[config.mk]
export PLATFORM = ihp-sg13g2
export DESIGN_NAME = ex_stage
export DESIGN_NICKNAME = d
export VERILOG_FILES = /design/src/rtl/ex_pkg.sv /design/src/rtl/ex_stage_mult_iter.sv /design/src/rtl/ex_stage.sv
export SDC_FILE = /design/constraint.sdc
export NUM_CORES = 1
export LEC_CHECK = 0
export BUFFER_PORTS_ARGS = -buffer_cell sg13g2_buf_2
export CORE_MARGIN = 22
export CORE_UTILIZATION = 40
export DETAILED_ROUTE_END_ITERATION = 10
export GPL_TIMING_DRIVEN = 0
export PLACE_DENSITY_LB_ADDON = 0.3
export SYNTH_ARGS = -nofsm -noshare
export SYNTH_HDL_FRONTEND = slang
export SYNTH_SLANG_ARGS = --single-unit
[constraint.sdc]
create_clock -name clk -period 7 [get_ports clk]
set_input_delay 0.35 -clock clk [delete_from_list [all_inputs] [get_ports clk]]
set_output_delay 0.35 -clock clk [all_outputs]
set_load 0.05 [all_outputs]
[src/rtl/ex_pkg.sv]
// Shared definitions for the execute stage: ALU opcodes, funct codes,
// ALU-control and FSM enums, and the EX/MEM latch layout.
package ex_pkg;

  localparam logic [1:0] ALUOP_ADD   = 2'b00;
  localparam logic [1:0] ALUOP_SUB   = 2'b01;
  localparam logic [1:0] ALUOP_RTYPE = 2'b10;
  localparam logic [1:0] ALUOP_OR    = 2'b11;

  localparam logic [5:0] FUNCT_ADD  = 6'b100000;
  localparam logic [5:0] FUNCT_SUB  = 6'b100010;
  localparam logic [5:0] FUNCT_AND  = 6'b100100;
  localparam logic [5:0] FUNCT_OR   = 6'b100101;
  localparam logic [5:0] FUNCT_SLT  = 6'b101010;
  localparam logic [5:0] FUNCT_MULT = 6'b011000;

  typedef enum logic [2:0] {
    ALU_ADD, ALU_SUB, ALU_AND, ALU_OR, ALU_SLT, ALU_MULT
  } alu_ctl_e;

  typedef enum logic [0:0] {
    ST_IDLE = 1'b0,
    ST_MUL  = 1'b1
  } state_e;

  // Contents of the EX/MEM latch; all-zero is a bubble.
  typedef struct packed {
    logic [1:0]  wb;
    logic [2:0]  m;
    logic [31:0] bt;
    logic        zero;
    logic [31:0] res;
    logic [31:0] wd;
    logic [4:0]  dst;
  } ex_mem_t;

  // Unknown funct codes fall back to ADD.
  function automatic alu_ctl_e alu_ctrl(input logic [1:0] op, input logic [5:0] funct);
    alu_ctl_e c;
    c = ALU_ADD;
    case (op)
      ALUOP_ADD: c = ALU_ADD;
      ALUOP_SUB: c = ALU_SUB;
      ALUOP_OR:  c = ALU_OR;
      default: begin
        case (funct)
          FUNCT_SUB:  c = ALU_SUB;
          FUNCT_AND:  c = ALU_AND;
          FUNCT_OR:   c = ALU_OR;
          FUNCT_SLT:  c = ALU_SLT;
          FUNCT_MULT: c = ALU_MULT;
          default:    c = ALU_ADD;
        endcase
      end
    endcase
    return c;
  endfunction

endpackage

[src/rtl/ex_stage_mult_iter.sv]
// Iterative shift-add multiplier: one partial product per step, low 32 bits kept.
// product_o is the accumulator after the current step, so the final step's
// result can be latched on the same edge that performs it.
module mult_iter #(
  parameter int MUL_CYCLES = 32
) (
  input  logic        clk,
  input  logic        rst,
  input  logic        start_i,
  input  logic        step_i,
  input  logic [31:0] a_i,
  input  logic [31:0] b_i,
  output logic        done_o,
  output logic [31:0] product_o
);
  localparam int CNT_W = $clog2(MUL_CYCLES);

  logic [31:0]      acc_q, acc_d;
  logic [31:0]      mcand_q, mplier_q;
  logic [CNT_W-1:0] cnt_q;

  // Add the shifted multiplicand when the current multiplier bit is set.
  always_comb begin
    acc_d = acc_q + (mplier_q[0] ? mcand_q : 32'd0);
  end

  assign product_o = acc_d;
  assign done_o    = (cnt_q == CNT_W'(MUL_CYCLES - 1));

  // Load operands on start, then shift one bit per step.
  always_ff @(posedge clk) begin
    if (!rst) begin
      acc_q    <= '0;
      mcand_q  <= '0;
      mplier_q <= '0;
      cnt_q    <= '0;
    end else if (start_i) begin
      acc_q    <= '0;
      mcand_q  <= a_i;
      mplier_q <= b_i;
      cnt_q    <= '0;
    end else if (step_i) begin
      acc_q    <= acc_d;
      mcand_q  <= mcand_q << 1;
      mplier_q <= mplier_q >> 1;
      cnt_q    <= cnt_q + 1'b1;
    end
  end
endmodule

[src/rtl/ex_stage.sv]
// MIPS execute stage: ALU, branch adder, destination mux and EX/MEM latch.
// MULT parks the instruction in a capture register, stalls upstream while the
// iterative multiplier runs, then releases the product into EX/MEM.
module ex_stage
  import ex_pkg::*;
#(
  parameter int MUL_CYCLES = 32
) (
  input  logic        clk,
  input  logic        rst,
  input  logic        valid,
  input  logic [1:0]  id_ex_wb,
  input  logic [2:0]  id_ex_m,
  input  logic [3:0]  id_ex_ex,
  input  logic [31:0] npc,
  input  logic [31:0] rdata1,
  input  logic [31:0] rdata2,
  input  logic [31:0] sign_ext,
  input  logic [4:0]  rt,
  input  logic [4:0]  rd,
  output logic        stall,
  output logic [1:0]  ex_mem_wb,
  output logic [2:0]  ex_mem_m,
  output logic [31:0] branch_target,
  output logic        zero,
  output logic [31:0] alu_result,
  output logic [31:0] write_data,
  output logic [4:0]  ex_mux
);
  state_e      state_q, state_d;
  ex_mem_t     out_q, out_d;
  ex_mem_t     cap_q, cap_d;
  ex_mem_t     cur;
  alu_ctl_e    ctl;
  logic [31:0] op_b;
  logic [31:0] alu_res;
  logic        mul_start, mul_step, mul_done;
  logic [31:0] mul_prod;

  assign ctl  = alu_ctrl(id_ex_ex[2:1], sign_ext[5:0]);
  assign op_b = id_ex_ex[0] ? sign_ext : rdata2;

  // Combinational ALU; MULT yields 0 here since its result comes from mult_iter.
  always_comb begin
    alu_res = '0;
    case (ctl)
      ALU_ADD:  alu_res = rdata1 + op_b;
      ALU_SUB:  alu_res = rdata1 - op_b;
      ALU_AND:  alu_res = rdata1 & op_b;
      ALU_OR:   alu_res = rdata1 | op_b;
      ALU_SLT:  alu_res = {31'd0, $signed(rdata1) < $signed(op_b)};
      default:  alu_res = '0;
    endcase
  end

  // Assemble the EX/MEM contents of the instruction currently on the inputs.
  always_comb begin
    cur      = '0;
    cur.wb   = id_ex_wb;
    cur.m    = id_ex_m;
    cur.bt   = npc + (sign_ext << 2);
    cur.res  = alu_res;
    cur.zero = (alu_res == 32'd0);
    cur.wd   = rdata2;
    cur.dst  = id_ex_ex[3] ? rd : rt;
  end

  mult_iter #(.MUL_CYCLES(MUL_CYCLES)) u_mult (
    .clk       (clk),
    .rst       (rst),
    .start_i   (mul_start),
    .step_i    (mul_step),
    .a_i       (rdata1),
    .b_i       (op_b),
    .done_o    (mul_done),
    .product_o (mul_prod)
  );

  assign mul_step = (state_q == ST_MUL);
  assign stall    = (state_q == ST_MUL);

  // Next-state and next EX/MEM contents; default is a bubble.
  always_comb begin
    state_d   = state_q;
    out_d     = '0;
    cap_d     = cap_q;
    mul_start = 1'b0;
    case (state_q)
      ST_IDLE: begin
        if (valid) begin
          if (ctl == ALU_MULT) begin
            mul_start = 1'b1;
            cap_d     = cur;
            state_d   = ST_MUL;
          end else begin
            out_d = cur;
          end
        end
      end
      default: begin
        if (mul_done) begin
          out_d      = cap_q;
          out_d.res  = mul_prod;
          out_d.zero = (mul_prod == 32'd0);
          state_d    = ST_IDLE;
        end
      end
    endcase
  end

  // State, capture and EX/MEM registers.
  always_ff @(posedge clk) begin
    if (!rst) begin
      state_q <= ST_IDLE;
      out_q   <= '0;
      cap_q   <= '0;
    end else begin
      state_q <= state_d;
      out_q   <= out_d;
      cap_q   <= cap_d;
    end
  end

  assign ex_mem_wb     = out_q.wb;
  assign ex_mem_m      = out_q.m;
  assign branch_target = out_q.bt;
  assign zero          = out_q.zero;
  assign alu_result    = out_q.res;
  assign write_data    = out_q.wd;
  assign ex_mux        = out_q.dst;
endmodule

==> impl_metrics.csv, run 1 <==
group,metric,value,unit
status,outcome,"finished, final reports clean",
grt,grt_pass1_wl,166000,µm
place,placed_area,0.0443,mm²
pwr,p_leak,3.34,µW
floorplanning,placementRows,82,
grt,grt_use_total,0.116,
clock_network,clk_path_buf_depth,3,
finish,multi_input_area,0.0218,mm²
place,dpl.hpwl,97300,µm
finish,fin_nets,3829,
worst_setup_path,critPathMaxFanout,8,
clock_network,hold_buffers,0,
worst_setup_path,cp.arrival,4.82,ns
floorplanning,fp.dieW,357,µm
sta,min_period,4.71,ns
synth,ys_types,35,
worst_setup_path,endpoint_kind,"flop",
synth,synth_cells,2979,
worst_setup_path,slowest_stage,"nor4_1",
synth,synthesis.area,0.0392,mm²
finish,final.fill_count,5996,
finish,drive_gt1_frac,0.0845,
worst_setup_path,r2r-start,"u_mult.mplier_q[0]",
worst_setup_path,cpPeakStageDelay,0.26,ns
clock_network,cts_made_buffers,45,
route,routedWlPerCell,31.6,µm
place,port_buffers,179,
sta,rsz0062_at_grt,"no",
sta,final_hold_viol_count,0,
clock_network,clock_sinks,283,
floorplanning,dieHeight,357,µm
finish,stdcell_count,3682,
route,antenna_left,0,
sta,tns,0,ns
route,drt_iter0_drc,1595,
clock_network,clk_latency,0.28,ns
sta,drv_fanout,0,
floorplanning,start_util,0.404,
run,maxCapViolations,0,
route,route.detailed.drc,0,
floorplanning,ioPinCount,258,
grt,grt_antenna_before_repair,0,
worst_setup_path,crit_top_cell,"buf_1",
synth,ys_seq_area_frac,0.354,
sta,max_freq,0.212,GHz
route,vias_per_cell,6.20,
finish,seqCellArea,0.0139,mm²
grt,grt_pass1_vias,21979,
pwr,finalPower,4510,µW
route,first_pass_iters,7,
place,place_congestion,0.576,
pwr,max-vdd-ir-drop,1.75,mV
sta,setup_viol,0,
floorplanning,taps,0,
route,num_vias,22817,
sta,fin_worst_skew,0.0120,ns
floorplanning,die_area,0.127,mm²
finish,final_cell_mix,"buf_1, nor2_1, nand2_1",
sta,slew_headroom,0.842,
synth,syn_area_per_cell,13.2,µm²
worst_setup_path,critPathLaunch,"id_ex_ex[0]",
clock_network,cts_root_buf,"buf_16",
grt,grt_start_max_net_pins,9,
finish,area_growth,18.7,%
synth,yosysWarnings,1,
floorplanning,core,0.0970,mm²
pwr,powerDensity,96.9,mW/mm²
clock_network,path_clk_slew,0.02,ns
sta,fin_crit_sh,0.673,
finish,layout_commonest_cell,"buf_1",
clock_network,post-cts-setup-buffers,0,
worst_setup_path,crit_type,"in2reg",
finish,fin_area,0.0465,mm²
route,routed_wl,116000,µm
finish,antenna_cells,0,
clock_network,cts_tree,"built",
clock_network,cts-htree-levels,3,
sta,drv_slew,0,
grt,overflow,0,
clock_network,cts_resized,0,
min_path,hp-start,"id_ex_m[2]",
worst_setup_path,cp.required,7.11,ns
min_path,hp-class,"in2reg",
synth,ys_ff_latch,283,
worst_setup_path,start_kind,"input pin",
place,place_inst,3632,
sta,worst_slew_pin_slew,0.396,ns
logic make-up after synthesis:
group | Yosys count | share of synthesized area
DFF | 283 | 0.354
other | 1 | 0.000185
buffers and inverters | 476 | 0.0913
muxes | 34 | 0.0157
AOI/OAI and AO/OA | 825 | 0.216
and+or+nand+nor | 1165 | 0.250
xor gates and xnor gates | 195 | 0.0722
state kept, by name, indices dropped and copies added (netlist names):
| name | cells |
|---|---|
| ex_mux | 5 |
| u_mult.cnt_q | 5 |
| u_mult.mcand_q | 32 |
| stall | 1 |
| ex_mem_wb | 2 |
| cap_q | 74 |
| alu_result | 32 |
| ex_mem_m | 3 |
| zero | 1 |
| branch_target | 32 |
| u_mult.acc_q | 32 |
| u_mult.mplier_q | 32 |
| write_data | 32 |
through the flow:
stage | hold slack (ns) | util | worst slack [ns]
2_1_floorplan | 0.267 | - | 3.87
4_1_cts | 0.191 | 0.480 | 2.43
5_1_grt | 0.192 | 0.480 | 2.09
3_5_place_dp | 0.281 | 0.456 | 2.11
6_report | 0.245 | 0.480 | 2.29
3_3_place_gp | 0.279 | 0.442 | 2.97
synth_stat cells, drive strengths merged:
cell type	n	area, µm²
nor4	33	425
or3	6	76.2
nor3	84	784
a22oi	164	1780
and3	49	622
nand2	307	2230
nand4	15	163
or2	31	281
and2	68	617
buf	375	3030
a21o	62	787
xnor2	148	2150
or4	10	145
nor2	385	2800
dfrbpq	283	13900
mux2	34	617
nand3b	8	102
and4	7	102
tiehi	1	7.26
nand2b	43	390
nand3	79	717
a221oi	80	1160
o21ai	238	2160
a21oi	281	2600
inv	101	550
nor2b	40	363
xor2	47	682
metal layers:
| layer | GRT usage | vias to the layer above | wire, µm | share of wire |
|---|---|---|---|---|
| Metal1 | - | 11503 | - | - |
| Metal2 | 0.259 | 10450 | 52300 | 0.45 |
| Metal3 | 0.204 | 840 | 56700 | 0.49 |
| Metal4 | 0.00614 | 24 | 7240 | 0.062 |
| Metal5 | 0 | - | 135 | 0.0012 |
worst max-delay path: cells and delay by family:
family | cells | cell delay (ns)
and+or+nand+nor | 9 | 1.46
muxes | 1 | 0.20
AOI/OAI and AO/OA | 4 | 0.59
buffers and inverters | 13 | 2.21
worst paths after layout:
path	slack [ns]	endpoint	depth (start not counted)
max	2.29	zero	27
min	0.24	cap_q[104]	3
max reg2reg	3.28	zero	22
min reg2reg	0.29	cap_q[100]	2
area by class of cell:
class	count	share of cell area
plain buffers	375	0.0651
clock buffers	50	0.0487
inverters	101	0.0118
multi-input cells	2219	0.467
flip-flops and latches	283	0.298
tie cells	283	0.0441
repair buffers	371	0.0648
where the power goes:
group	internal, µW	total, µW	switching (µW)
Combinational	234	683	448
Sequential	2240	2240	7.18
Clock	1040	1580	539
Total	3510	4510	995
(Power assumes the default switching activity.)
==> run 2: changes to the inputs <==
==> constraint.sdc (replaced) <==
create_clock -name clk -period 4.4 [get_ports clk]
set_input_delay 0.22 -clock clk [delete_from_list [all_inputs] [get_ports clk]]
set_output_delay 0.22 -clock clk [all_outputs]
set_load 0.05 [all_outputs]
==> impl_metrics.csv, run 2 (synthesis results as in run 1) <==
group,metric,value,unit
floorplanning,placementRows,82,
sta,max_freq,0.239,GHz
worst_setup_path,slowest_stage,"nor4_1",
finish,area_growth,18.8,%
pwr,max-vdd-ir-drop,2.79,mV
route,drt_iter0_drc,1564,
floorplanning,ioPinCount,258,
pwr,p_sw_frac,0.221,
place,place_congestion,0.576,
grt,overflow,0,
pwr,p_int,5590,µW
clock_network,hold_buffers,0,
pwr,power_switching,1580,µW
clock_network,clock_sinks,283,
grt,grt_pass1_wl,166000,µm
route,route.detailed.drc,0,
worst_setup_path,start_kind,"input pin",
min_path,hp-start,"id_ex_m[2]",
sta,worst_slew_pin_slew,0.385,ns
floorplanning,die_area,0.127,mm²
sta,fin_crit_sh,0.950,
place,place_inst,3632,
worst_setup_path,rr_endpoint,"zero",
sta,hold_slack,0.117,ns
place,place_ws,-0.358,ns
place,dpl.hpwl,97300,µm
clock_network,cts_root_buf,"buf_16",
worst_setup_path,rrSetupSlack,0.65,ns
finish,final_cell_mix,"buf_1, nor2_1, nand2_1",
clock_network,cts_made_buffers,45,
clock_network,clk_latency,0.28,ns
floorplanning,core,0.0970,mm²
worst_setup_path,r2r-start,"u_mult.mplier_q[0]",
pwr,power.share.combinational,0.152,
run,maxCapViolations,0,
route,first_pass_iters,5,
floorplanning,fp.dieW,357,µm
pwr,powerDensity,154,mW/mm²
grt,grt_antenna_before_repair,0,
clock_network,cts-htree-levels,3,
floorplanning,taps,0,
finish,stdcell_count,3684,
worst_setup_path,cp.arrival,4.29,ns
finish,regMostFlops,"cap_q",
grt,grt_use_total,0.116,
finish,antenna_cells,0,
finish,layout_commonest_cell,"buf_1",
sta,fin_ws,0.221,ns
place,port_buffers,179,
sta,drv_slew,0,
sta,min_period,4.18,ns
pwr,p_leak,3.34,µW
sta,rsz0062_at_grt,"no",
min_path,min_path_cells,3,
finish,drive_gt1_frac,0.0863,
grt,grt_start_max_net_pins,9,
finish,fin_nets,3831,
route,vias_per_cell,6.21,
pwr,clock_power_share,0.350,
sta,drv_fanout,0,
worst_setup_path,ff2ff_path_depth,22,
floorplanning,dieHeight,357,µm
status,outcome,"finished, final reports clean",
route,num_vias,22883,
worst_setup_path,critPathMaxFanout,8,
worst_setup_path,crit_type,"in2reg",
sta,fin_worst_skew,0.0117,ns
worst_setup_path,cpPeakStageDelay,0.27,ns
clock_network,path_clk_slew,0.02,ns
worst_setup_path,endpoint_kind,"flop",
route,routed_wl,116000,µm
sta,final_hold_viol_count,0,
sta,setup_viol,0,
clock_network,cts_tree,"built",
pwr,power.share.sequential,0.498,
finish,largest_reg_flops,74,
route,antenna_left,0,
sta,slew_headroom,0.846,
route,routedWlPerCell,31.6,µm
clock_network,clk_path_buf_depth,3,
floorplanning,start_util,0.404,
grt,grt_pass1_vias,21979,
min_path,hp-class,"in2reg",
worst_setup_path,cp.required,4.51,ns
min_path,whs_endpoint,"cap_q[104]",
-- run 2: cell types whose count changed in the layout (fill, tap and decap cells not counted), sizes merged --
cell / before / now
buf: 796 / 798
-- run 2: area by class of cell --
class	instances	area, µm²
fill	6000	50400
multi-input combinational	2219	21800
sequential	283	13900
timing repair buffer	373	3040
buffer	375	3030
clock buffer	50	2270
tie	283	2050
inverter	101	550
-- run 2: how the worst max path moves through the flow --
stage                      end  slack, ns        start  cells after the start
after CTS                 zero       0.07  id_ex_ex[0]                     27
final                     zero       0.22  id_ex_ex[0]                     27
after global routing      zero       0.07  id_ex_ex[0]                     27
after floorplan           zero       1.40  id_ex_ex[0]                     25
after detailed placement  zero      -0.36  id_ex_ex[0]                     27
after global placement    zero       0.50  sign_ext[5]                     20
-- run 2: what timing repair did --
action | CTS | global route
gates resized for setup | 1 | 5
endpoints found under the setup margin | 1 | 1
pin swaps | 0 | 1
setup buffers | 0 | 2
-- run 2: per-layer routing --
layer | global-route usage | wire (µm)
Metal2 | 0.259 | 51900
Metal3 | 0.204 | 56700
Metal4 | 0.00614 | 7660
Metal5 | 0 | 139
-- run 2: power groups by stage --
stage / Combinational (µW) / Sequential [µW] / Clock [µW]
2_1_floorplan: 643 / 3690 / 0
6_report: 1090 / 3570 / 2510
3_3_place_gp: 1020 / 3600 / 0
4_1_cts: 1070 / 3570 / 2510
5_1_grt: 1180 / 3570 / 2610
3_5_place_dp: 1060 / 3600 / 0
-- run 2: per-stage QoR --
step | instance area, µm² | setup TNS (ns) | utilization | power (µW)
global route | 46600 | 0 | 0.480 | 7370
finish | 46600 | 0 | 0.480 | 7170
global placement | 42900 | 0 | 0.442 | 4620
CTS | 46500 | 0 | 0.480 | 7160
floorplan | 41200 | 0 | - | 4340
detailed placement | 44300 | -0.613 | 0.456 | 4660
-- run 2: critical path: cells and delay by family --
family | cells | cell delay, ns
buf+inv | 13 | 1.86
mux | 1 | 0.20
simple gates | 8 | 1.41
compound gates | 5 | 0.58
==> run 3: changes to the inputs <==
--- a/config.mk
+++ b/config.mk
@@ -7,7 +7,7 @@
 export LEC_CHECK = 0
 export BUFFER_PORTS_ARGS = -buffer_cell sg13g2_buf_2
 export CORE_MARGIN = 22
-export CORE_UTILIZATION = 40
+export CORE_UTILIZATION = 61
 export DETAILED_ROUTE_END_ITERATION = 10
 export GPL_TIMING_DRIVEN = 0
 export PLACE_DENSITY_LB_ADDON = 0.3
==> impl_metrics.csv, run 3 (synthesis results as in run 1) <==
group,metric,value,unit
status,outcome,"finished, final reports clean",
finish,area_growth,18.2,%
worst_setup_path,critPathLaunch,"id_ex_ex[0]",
worst_setup_path,start_kind,"input pin",
sta,setup_viol,0,
worst_setup_path,cp_num_buf_inv,13,
route,first_pass_iters,7,
sta,final_hold_viol_count,0,
finish,final_cell_mix,"buf_1, nor2_1, nand2_1",
place,port_buffers,179,
finish,fin_area,0.0463,mm²
sta,slew_headroom,0.849,
clock_network,clk_path_buf_depth,3,
place,place_inst,3631,
pwr,max-vdd-ir-drop,7.68,mV
worst_setup_path,crit_type,"in2reg",
sta,worst_slew_pin_slew,0.378,ns
route,drt_iter0_drc,2532,
clock_network,cts_tree,"built",
sta,tns,0,ns
grt,grt_use_total,0.165,
grt,grt_pass1_wl,167000,µm
worst_setup_path,cp.required,4.56,ns
sta,fin_worst_skew,0.0178,ns
grt,overflow,0,
sta,max_freq,0.241,GHz
worst_setup_path,cpPeakStageDelay,0.24,ns
finish,antenna_cells,0,
place,place_congestion,0.580,
floorplanning,taps,0,
worst_setup_path,critPathTopFamily,"buffers and inverters",
finish,regMostFlops,"cap_q",
clock_network,cts-htree-levels,3,
finish,stdcell_count,3682,
floorplanning,dieHeight,298,µm
finish,drive_gt1_frac,0.0856,
grt,grt_antenna_before_repair,0,
grt,grt_start_max_net_pins,11,
min_path,hp-start,"id_ex_wb[0]",
floorplanning,placementRows,66,
route,routed_wl,115000,µm
worst_setup_path,endpoint_kind,"flop",
pwr,p_leak,1.31,µW
clock_network,clk_latency,0.33,ns
run,maxCapViolations,0,
floorplanning,ioPinCount,258,
place,placed_area,0.0443,mm²
sta,min_period,4.15,ns
worst_setup_path,cp.arrival,4.31,ns
floorplanning,start_util,0.621,
route,num_vias,24662,
route,antenna_left,0,
route,vias_per_cell,6.70,
grt,metal3_usage,0.229,
finish,fin_nets,3829,
finish,layout_commonest_cell,"buf_1",
sta,fin_crit_sh,0.944,
sta,drv_fanout,0,
clock_network,path_clk_slew,0.02,ns
worst_setup_path,critPathMaxFanout,8,
route,routedWlPerCell,31.2,µm
grt,grt_pass1_vias,22275,
finish,utilization,0.734,
grt,use_metal2,0.415,
clock_network,cts_root_buf,"buf_8",
grt,metal4_usage,0.0373,
route,route.detailed.drc,0,
grt,top_usage_layer,"Metal2",
sta,rsz0062_at_grt,"no",
clock_network,cts_made_buffers,45,
worst_setup_path,slowest_stage,"nor4_1",
min_path,hp-class,"in2reg",
floorplanning,die_area,0.0885,mm²
pwr,finalPower,6970,µW
floorplanning,fp.dieW,298,µm
finish,largest_reg_flops,74,
place,dpl.hpwl,95500,µm
sta,drv_slew,0,
worst_setup_path,r2r-start,"u_mult.mplier_q[0]",
pwr,powerDensity,150,mW/mm²
clock_network,clock_sinks,283,
floorplanning,core,0.0631,mm²
==> run 3: changes by cell type in the layout (fill, tap and decap cells not counted), sizes merged <==
cell / delta
buf: -2
==> run 3: worst reg2reg max path, delay by kind of cell, from the launching register on <==
kind	cells	stage delay, ns
compound gates	1	0.14
xor+xnor	1	0.13
buf+inv	8	1.31
flops	1	0.20
simple gates	14	2.03
==> run 3: what timing repair did <==
action | CTS | global route
setup endpoints to repair | 0 | 3
setup buffers | 0 | 0
gates resized for setup | 0 | 4
hold buffers | 0 | 0
==> run 3: through the flow <==
stage	hold slack, ns	setup WS [ns]
floorplan	0.267	1.40
global placement	0.277	0.686
detailed placement	0.292	-0.322
CTS	0.0476	0.00799
global route	0.0388	0.0803
finish	0.0791	0.248
==> run 3: final timing paths <==
path,to,cells after the start,slack (ns)
worst max-delay path,zero,27,0.25
worst min-delay path,cap_q[105],3,0.08
worst max register to register,zero,24,0.43
worst min register to register,cap_q[30],2,0.30
==> run 3: where the power goes <==
part | switching (µW) | internal, µW
registers | 10.8 | 3560
clock network | 809 | 1500
logic | 720 | 373
total | 1540 | 5430
==> run 3: routing by layer <==
layer   vias to the layer above  share of wire  wire length (µm)
Metal2                    11136           0.46             52400
Metal3                     1962           0.39             44600
Metal5                        -         0.0052               595
Metal1                    11499              -                 -
Metal4                       65           0.15             17500
==> run 3: area by class of cell <==
class | count | area, µm²
inverters | 101 | 550
tie cells | 283 | 2050
multi-input cells | 2219 | 21800
flip-flops and latches | 283 | 13900
fillers | 2952 | 16800
repair buffers | 371 | 3020
clock buffers | 50 | 2070
plain buffers | 375 | 3030
